### src/rtl/debounce_pkg.sv
// Shared FSM encoding and width helpers for the debounce scheduler and its tick generator.
package debounce_pkg;

  typedef enum logic [1:0] {
    ST_WAIT   = 2'd0,
    ST_SAMPLE = 2'd1,
    ST_UPDATE = 2'd2
  } state_t;

  localparam int TICK_COUNTER_W = 32;

  function automatic int ptr_width(input int channels);
    return (channels > 1) ? $clog2(channels) : 1;
  endfunction

  function automatic int count_width(input int stable_samples);
    return $clog2(stable_samples + 1);
  endfunction

endpackage

### src/rtl/sample_tick_gen.sv
// Programmable slow-strobe generator: one tick every CLOCK_FREQUENCY/(rate+1)+1 cycles,
// halted while rate is zero.
module sample_tick_gen
  import debounce_pkg::*;
#(
  parameter int CLOCK_FREQUENCY = 100_000_000
) (
  input  logic       i_w_clk,
  input  logic       i_w_reset,
  input  logic [7:0] i_w_rate,
  output logic       o_w_tick
);

  localparam logic [TICK_COUNTER_W-1:0] FREQ = TICK_COUNTER_W'(CLOCK_FREQUENCY);

  logic [TICK_COUNTER_W-1:0] div_s;
  logic [TICK_COUNTER_W-1:0] count_r;
  logic                      tick_r;

  // Divisor tracks the live rate, so a rate change applies to the period already in progress.
  always_comb begin
    div_s = FREQ / ({24'd0, i_w_rate} + 32'd1);
  end

  // Free-running counter with registered tick; held at zero while halted.
  always_ff @(posedge i_w_clk or negedge i_w_reset) begin
    if (!i_w_reset) begin
      count_r <= '0;
      tick_r  <= 1'b0;
    end else if (i_w_rate == 8'd0) begin
      count_r <= '0;
      tick_r  <= 1'b0;
    end else if (count_r >= div_s) begin
      count_r <= '0;
      tick_r  <= 1'b1;
    end else begin
      count_r <= count_r + 32'd1;
      tick_r  <= 1'b0;
    end
  end

  assign o_w_tick = tick_r;

endmodule

### src/rtl/debounce_scheduler.sv
// Round-robin multi-channel debouncer: one shared tick and one compare/update datapath
// service every channel in turn, producing clean levels and press/release strobes.
module debounce_scheduler
  import debounce_pkg::*;
#(
  parameter int CLOCK_FREQUENCY = 100_000_000,
  parameter int CHANNELS        = 4,
  parameter int STABLE_SAMPLES  = 4
) (
  input  logic                i_w_clk,
  input  logic                i_w_reset,
  input  logic [7:0]          i_w_rate,
  input  logic [CHANNELS-1:0] i_w_in,
  output logic [CHANNELS-1:0] o_w_level,
  output logic [CHANNELS-1:0] o_w_press,
  output logic [CHANNELS-1:0] o_w_release,
  output logic                o_w_tick,
  output logic                o_w_overrun
);

  localparam int PTR_W = ptr_width(CHANNELS);
  localparam int CNT_W = count_width(STABLE_SAMPLES);
  localparam logic [PTR_W-1:0] LAST_PTR = PTR_W'(CHANNELS - 1);
  localparam logic [CNT_W-1:0] LAST_CNT = CNT_W'(STABLE_SAMPLES - 1);

  logic [CHANNELS-1:0] sync1_r;
  logic [CHANNELS-1:0] sync2_r;
  logic [CHANNELS-1:0] level_r;
  logic [CHANNELS-1:0] press_r;
  logic [CHANNELS-1:0] release_r;
  logic [CNT_W-1:0]    count_r [CHANNELS];
  logic [PTR_W-1:0]    ptr_r;
  state_t              state_r;
  state_t              state_next_s;
  logic                pending_r;
  logic                overrun_r;
  logic                sample_r;
  logic                lv_r;
  logic [CNT_W-1:0]    cnt_r;
  logic                tick_s;
  logic                accept_s;

  sample_tick_gen #(
    .CLOCK_FREQUENCY(CLOCK_FREQUENCY)
  ) u_tick (
    .i_w_clk  (i_w_clk),
    .i_w_reset(i_w_reset),
    .i_w_rate (i_w_rate),
    .o_w_tick (tick_s)
  );

  // Two-flop synchronizer for the raw button inputs.
  always_ff @(posedge i_w_clk or negedge i_w_reset) begin
    if (!i_w_reset) begin
      sync1_r <= '0;
      sync2_r <= '0;
    end else begin
      sync1_r <= i_w_in;
      sync2_r <= sync1_r;
    end
  end

  // Scheduler next state; a service starts on a fresh tick or a remembered one.
  always_comb begin
    state_next_s = state_r;
    accept_s     = 1'b0;
    case (state_r)
      ST_WAIT: begin
        if (tick_s || pending_r) begin
          accept_s     = 1'b1;
          state_next_s = ST_SAMPLE;
        end else begin
          state_next_s = ST_WAIT;
        end
      end
      ST_SAMPLE: state_next_s = ST_UPDATE;
      ST_UPDATE: state_next_s = ST_WAIT;
      default:   state_next_s = ST_WAIT;
    endcase
  end

  // Scheduler state register.
  always_ff @(posedge i_w_clk or negedge i_w_reset) begin
    if (!i_w_reset) begin
      state_r <= ST_WAIT;
    end else begin
      state_r <= state_next_s;
    end
  end

  // One-deep tick memory while busy; a second busy tick is dropped and flagged.
  always_ff @(posedge i_w_clk or negedge i_w_reset) begin
    if (!i_w_reset) begin
      pending_r <= 1'b0;
      overrun_r <= 1'b0;
    end else begin
      overrun_r <= 1'b0;
      if (state_r == ST_WAIT) begin
        pending_r <= 1'b0;
      end else if (tick_s && pending_r) begin
        overrun_r <= 1'b1;
      end else if (tick_s) begin
        pending_r <= 1'b1;
      end else begin
        pending_r <= pending_r;
      end
    end
  end

  // Shared compare/update datapath: latch one channel, then apply the stability rule.
  always_ff @(posedge i_w_clk or negedge i_w_reset) begin
    if (!i_w_reset) begin
      ptr_r     <= '0;
      sample_r  <= 1'b0;
      lv_r      <= 1'b0;
      cnt_r     <= '0;
      level_r   <= '0;
      press_r   <= '0;
      release_r <= '0;
      for (int k = 0; k < CHANNELS; k++) begin
        count_r[k] <= '0;
      end
    end else begin
      press_r   <= '0;
      release_r <= '0;
      case (state_r)
        ST_SAMPLE: begin
          sample_r <= sync2_r[ptr_r];
          lv_r     <= level_r[ptr_r];
          cnt_r    <= count_r[ptr_r];
        end
        ST_UPDATE: begin
          if (sample_r == lv_r) begin
            count_r[ptr_r] <= '0;
          end else if (cnt_r == LAST_CNT) begin
            level_r[ptr_r]   <= sample_r;
            count_r[ptr_r]   <= '0;
            press_r[ptr_r]   <= sample_r;
            release_r[ptr_r] <= ~sample_r;
          end else begin
            count_r[ptr_r] <= cnt_r + CNT_W'(1);
          end
          ptr_r <= (ptr_r == LAST_PTR) ? '0 : ptr_r + PTR_W'(1);
        end
        default: begin
          ptr_r <= ptr_r;
        end
      endcase
    end
  end

  assign o_w_level   = level_r;
  assign o_w_press   = press_r;
  assign o_w_release = release_r;
  assign o_w_tick    = accept_s;
  assign o_w_overrun = overrun_r;

endmodule

### config.mk
export PLATFORM = ihp-sg13g2
export DESIGN_NAME = debounce_scheduler
export DESIGN_NICKNAME = d
export VERILOG_FILES = /design/src/rtl/debounce_pkg.sv /design/src/rtl/sample_tick_gen.sv /design/src/rtl/debounce_scheduler.sv
export SDC_FILE = /design/constraint.sdc
export NUM_CORES = 1
export LEC_CHECK = 0
export BUFFER_PORTS_ARGS = -buffer_cell sg13g2_buf_2
export CORE_UTILIZATION = 45
export CTS_CLUSTER_SIZE = 8
export DETAILED_ROUTE_END_ITERATION = 8
export GPL_TIMING_DRIVEN = 0
export PLACE_DENSITY = 0.71
export RECOVER_POWER = 100
export REMOVE_ABC_BUFFERS = 1
export SKIP_LAST_GASP = 1
export SYNTH_ARGS = -nofsm -noshare
export SYNTH_HDL_FRONTEND = slang
export SYNTH_SLANG_ARGS = --single-unit
### constraint.sdc
create_clock -name i_w_clk -period 21.4 [get_ports i_w_clk]
set_input_delay 1.07 -clock i_w_clk [delete_from_list [all_inputs] [get_ports i_w_clk]]
set_output_delay 1.07 -clock i_w_clk [all_outputs]
set_load 0.02 [all_outputs]
==> impl_metrics.toml, run 1 <==
[timing]
slew_headroom_pct = 70.00
fin_crit_ns = 23.21
drv_fanout = 1
setup_ws_ns = -1.806
worst_pin_slew_ns = 0.7523
fin_worst_skew_ns = 0.007954
slew_violations = 0
finalSetupViolCount = 27
final.period_utilization_pct = 108.4
fmax_mhz = 43.09
hold_viol_final = 0
rsz0062_at_grt = "yes"

[die]
io_pins = 28
die_x_um = 333.9
die-height_um = 333.9
taps = 0
die-area_um2 = 111500
core-area_um2 = 88030
start_util_pct = 45.67
rows = 78

[place]
pre_cts_ws_ns = -10.32
hpwl_um = 93380
io_buffer_count = 27
dpl_cell_area_um2 = 37430
place_inst = 3531
gp_congestion = 0.5387

[logic_synthesis]
syn_inst = 3625
synth.top_cell.area_share_pct = 8.531
yosys-top-cells-area = "dfrbpq_1 8.5%, o21ai_1 8.2%, xnor2_1 8.0%, nand2_1 7.0%, a21oi_1 6.7%"
synthFlopType = "dfrbpq_1"
yosysWarnings = 1
netlist_area_um2 = 40200
yosysTopAreaCell = "dfrbpq_1"
synth_seq_cells = 70
seq_area_frac_synth_pct = 8.531
avgSynthCellArea_um2 = 11.09
yosysUniqueCellTypes = 46

[setup_path]
worstPathRequired_ns = 21.48
r2r_end = "u_tick.count_r[25]$_DFF_PN0_"
startpoint_type = "input port"
worstPathArrival_ns = 23.29
critPathMaxStageDelay_ns = 0.27
crit_path_end = "u_tick.count_r[6]$_DFF_PN0_"
rrSetupSlack_ns = 18.32
crit_path_frequent_cell = "buf_1"
worstReg2RegStart = "u_tick.count_r[1]$_DFF_PN0_"
worstSetupPathType = "input port to flip-flop"
worstSetupEndpointType = "flip-flop"
crit_slowest_cell = "or4_1"
ff2ff_path_depth = 18
cp_max_fo = 8
crit_start = "i_w_rate[0]"

[grt]
grt_start_max_net_pins = 17
grt_pass1_vias = 25449
grt_usage_pct = 13.37
globalRouteOverflowTotal = 0
grt_pass1_wl_um = 178400
antenna_found_initial = 0

[drt]
metal2_length_um = 49400
ant_nets = 0
drtIter0Drc = 3991
metal3_length_um = 53540
drc = 0
wl_um = 132800
dr_wl_metal4_um = 25480
firstDrtPassIters = 7
wl_per_cell_um = 31.91
vias = 31695
vias_per_cell = 7.615

[outcome]
status = "finished, violations left"
violations = "max-fanout violations, negative setup slack"

[clock_tree]
cts_root_buf = "buf_16"
cts.htree.levels = 4
cts_tree = "done"
cts_buffers = 17
cts.path.max_buffers = 2
clock_latency_ns = 0.21
clkSinkCount = 70
hold_buffers = 0
cts.clk_slew.worst_paths_ns = 0.02

[hold_path]
hold_depth = 0
hold_path_class = "flip-flop to flip-flop"
hold_start = "sync1_r[1]$_DFF_PN0_"

[cells_and_area]
final_common_cell = "buf_1"
postLayoutCellArea_um2 = 45580
num_antenna_cells = 0
fillers = 5071
final_cells = 4162
syn2layout_area_growth_pct = 13.39
drive_above_1_share_pct = 12.59
nNetsFinal = 4168
layout_common_cells = "767 x buf_1, 365 x o21ai_1, 364 x nand2_1"

[run]
max-cap-violations = 0
## cell families (layout without fill, tap and decap cells)
| group | Yosys count | after routing | share of synthesized area [%] |
|---|---|---|---|
| AO/OA/AOI/OAI | 1028 | 1028 | 26.89 |
| AND/OR/NAND/NOR | 1578 | 1578 | 34.88 |
| XOR/XNOR | 257 | 257 | 9.281 |
| buffers and inverters | 597 | 1134 | 15.84 |
| multiplexers | 95 | 95 | 4.591 |
| flip-flops | 70 | 70 | 8.531 |
## cells in the mapped netlist, types with 31 or more instances
cell,number
a21oi_1,299
buf_2,161
inv_1,62
and2_1,99
buf_4,155
nand4_1,63
nand2b_1,61
nor4_1,49
a21oi_2,35
o21ai_1,365
a22oi_1,80
or2_1,56
a21o_1,114
nor3_1,104
nor2b_1,31
xnor2_1,221
a221oi_1,132
dfrbpq_1,70
buf_8,32
nor2_1,372
buf_1,178
mux2_1,88
xor2_1,36
or3_1,46
nand2_1,385
nand3_1,161
## worst min path at each step
stage / end / slack, ns
6_report: sync2_r[1]$_DFF_PN0_ / 0.19
5_1_grt: sync2_r[1]$_DFF_PN0_ / 0.19
4_1_cts: sync2_r[1]$_DFF_PN0_ / 0.19
3_5_place_dp: sync2_r[2]$_DFF_PN0_ / 0.18
3_3_place_gp: sync2_r[0]$_DFF_PN0_ / 0.18
2_1_floorplan: sync2_r[0]$_DFF_PN0_ / 0.18
## flip-flops by register name (all words and copies together) (netlist names), 2 cells and up
register / count
o_w_level: 4
cnt_r: 3
u_tick.count_r: 26
state_r: 2
sync2_r: 4
sync1_r: 4
o_w_press: 4
count_r: 12
ptr_r: 2
o_w_release: 4
## stage by stage
stage	utilization [%]	TNS, ns	hold WS (ns)
after floorplan	-	-230.03	0.1836
after global placement	39.15	-572.78	0.1839
after detailed placement	42.53	-274.54	0.1848
after CTS	45.59	-64.76	0.1907
after global routing	51.78	-71.43	0.1911
final	51.78	-47.91	0.1906
## critical path, delay by kind of cell
family | cells | cell delay (ns)
AND/OR/NAND/NOR | 31 | 3.90
AO/OA/AOI/OAI | 66 | 8.41
multiplexers | 4 | 0.64
XOR/XNOR | 9 | 1.37
buffers and inverters | 75 | 7.88
## cell type report
class / count / area, um^2 / share of cell area, %
Multi-Input combinational cell: 2958 / 31010 / 68.04
Sequential cell: 70 / 3429 / 7.523
Clock inverter: 10 / 54.43 / 0.1194
Timing Repair Buffer: 1041 / 9930 / 21.79
Inverter: 66 / 384.7 / 0.8439
Clock buffer: 17 / 771.1 / 1.692
## layer usage
metal / track usage, % / vias to the layer above / share of wire, %
Metal3: 21.27 / 3505 / 40
Metal5: 0.6231 / - / 3.3
Metal4: 2.667 / 419 / 19
Metal1: - / 13710 / -
Metal2: 29.90 / 14061 / 37
## timing repair
action	in CTS	in global routing
pin swaps	101	245
endpoints found under the setup margin	27	27
gates resized for setup	159	396
setup buffers	184	450
Power of run 1 is not shown: default switching activity piles up to over one toggle a cycle in this logic, so the estimate is an artifact.
==> inputs of run 2 (changes only) <==
Settings changed: REMOVE_ABC_BUFFERS 1 to unset.
==> run 2 against run 1 <==
The flow finishes with violations (negative setup slack). Largest cell class unchanged. Clock-buffer cell count rose by 8. Register-to-register slack barely moved. Die area did not move. Global-route usage rose by 0.97 points. Critical path type unchanged. Critical endpoint is now u_tick.count_r[16]$_DFF_PN0_. Critical path depth rose by 22. Flip-flop and latch count did not move. Non-clock buffer count fell by 35.
==> impl_metrics.toml, run 2 (synthesis gave the netlist of run 1 again) <==
[grt]
antenna_found_initial = 0
grt_pass1_wl_um = 189400
globalRouteOverflowTotal = 0
grt_start_max_net_pins = 9
grt_usage_pct = 14.34
grt_pass1_vias = 26727

[timing]
worst_pin_slew_ns = 0.7174
fin_setup_tns_ns = -62.37
drv_fanout = 0
rsz0062_at_grt = "yes"
fin_crit_ns = 23.80
hold_viol_final = 0
final.period_utilization_pct = 111.2
slew_violations = 0
finalSetupViolCount = 27
slew_headroom_pct = 71.39
fin_worst_skew_ns = 0.005695
fmax_mhz = 42.01
setup_ws_ns = -2.402

[hold_path]
hold_depth = 0
timing.hold.worst_endpoint = "sync2_r[2]$_DFF_PN0_"
hold_start = "sync1_r[2]$_DFF_PN0_"
hold_path_class = "flip-flop to flip-flop"

[place]
pre_cts_ws_ns = -6.336
hpwl_um = 102700
io_buffer_count = 21
gp_congestion = 0.5520

[setup_path]
crit_slowest_cell = "or4_2"
startpoint_type = "input port"
worstPathArrival_ns = 23.90
r2r_end = "u_tick.count_r[25]$_DFF_PN0_"
critPathMaxStageDelay_ns = 0.24
ff2ff_path_depth = 19
rrSetupSlack_ns = 18.32
crit_path_frequent_cell = "buf_4"
worstSetupEndpointType = "flip-flop"
worstSetupPathType = "input port to flip-flop"
worstPathRequired_ns = 21.50
cp_max_fo = 8
worstReg2RegStart = "u_tick.count_r[1]$_DFF_PN0_"

[drt]
vias_per_cell = 7.142
drtIter0Drc = 2716
metal3_length_um = 57000
wl_per_cell_um = 31.10
metal2_length_um = 53580
vias = 29503
dr_wl_metal4_um = 16400
drc = 0
wl_um = 128500
ant_nets = 0
highest_layer = "Metal5"
firstDrtPassIters = 5

[outcome]
violations = "negative setup slack"
status = "finished, violations left"

[clock_tree]
cts_buffers = 25
clkSinkCount = 70
cts.clk_slew.worst_paths_ns = 0.02
cts_root_buf = "buf_16"
clock_latency_ns = 0.23
cts_tree = "done"
cts.path.max_buffers = 3
cts.htree.levels = 4

[cells_and_area]
layout_common_cells = "552 x buf_1, 376 x nand2_1, 365 x o21ai_1"
final_common_cell = "buf_1"
seq_area_um2 = 3429
largest_register_ffs = 26
syn2layout_area_growth_pct = 13.70
largest_register = "u_tick.count_r"
largestRegisters = "u_tick.count_r (26), count_r (12)"
utilization_pct = 51.92
num_antenna_cells = 0
multi_input_area_um2 = 30670
drive_above_1_share_pct = 14.91
nNetsFinal = 4141
fillers = 5455

[die]
taps = 0
rows = 78
die-height_um = 333.9
io_pins = 28
die-area_um2 = 111500
core-area_um2 = 88030
start_util_pct = 45.67
die_x_um = 333.9

[logic_synthesis]
syn_nets = 3639

[run]
max-cap-violations = 0
## run 2: changes by cell type in the layout (fill, tap and decap cells not counted), sizes merged
cell  previous run  this run
buf           1058      1031
inv             76        72
## run 2: stage by stage
stage          cell area, um^2  std cells  hold WS, ns
5_1_grt                  45700       4131       0.1761
3_3_place_gp             40390       3646       0.1840
6_report                 45700       4131       0.1888
3_5_place_dp             42300       3910       0.1842
4_1_cts                  45230       4077       0.1802
2_1_floorplan            40200       3625       0.1836
## run 2: final cells by class
class	count	share of cell area, %
multi-input combinational	2958	67.09
inverter	66	0.8376
buffer	523	13.14
sequential	70	7.503
timing repair buffer	483	8.873
clock buffer	25	2.481
clock inverter	6	0.07146
## run 2: repair_timing
item | 4_1_cts | 5_1_grt
endpoints found under the hold margin | 0 | 0
setup buffers | 141 | 58
pin swaps | 112 | 80
setup endpoints to repair | 27 | 27
hold buffers | 0 | 0
resized for setup | 177 | 22
## run 2: how the worst max path moves through the flow
stage	start	endpoint	cells past startpoint
after global routing	i_w_rate[0]	u_tick.count_r[16]$_DFF_PN0_	199
final	i_w_rate[2]	u_tick.count_r[16]$_DFF_PN0_	207
after detailed placement	i_w_rate[2]	u_tick.count_r[16]$_DFF_PN0_	200
after CTS	i_w_rate[1]	u_tick.count_r[14]$_DFF_PN0_	201
after floorplan	i_w_rate[6]	u_tick.count_r[14]$_DFF_PN0_	170
after global placement	i_w_rate[2]	u_tick.count_r[16]$_DFF_PN0_	174
## run 2: per-layer routing
metal	track usage, %	vias to the layer above
Metal1	-	13655
Metal2	33.08	13593
Metal3	23.24	2139
Metal4	1.893	116
Metal5	0.2026	-
## run 2: critical path: cells and delay by family
kind / cells / cell delay [ns]
buffers and inverters: 96 / 9.67
AOI/OAI and AO/OA: 55 / 6.71
and+or+nand+nor: 45 / 4.87
muxes: 6 / 0.99
xor gates and xnor gates: 5 / 0.58
Power of run 2 is left out for the same reason.
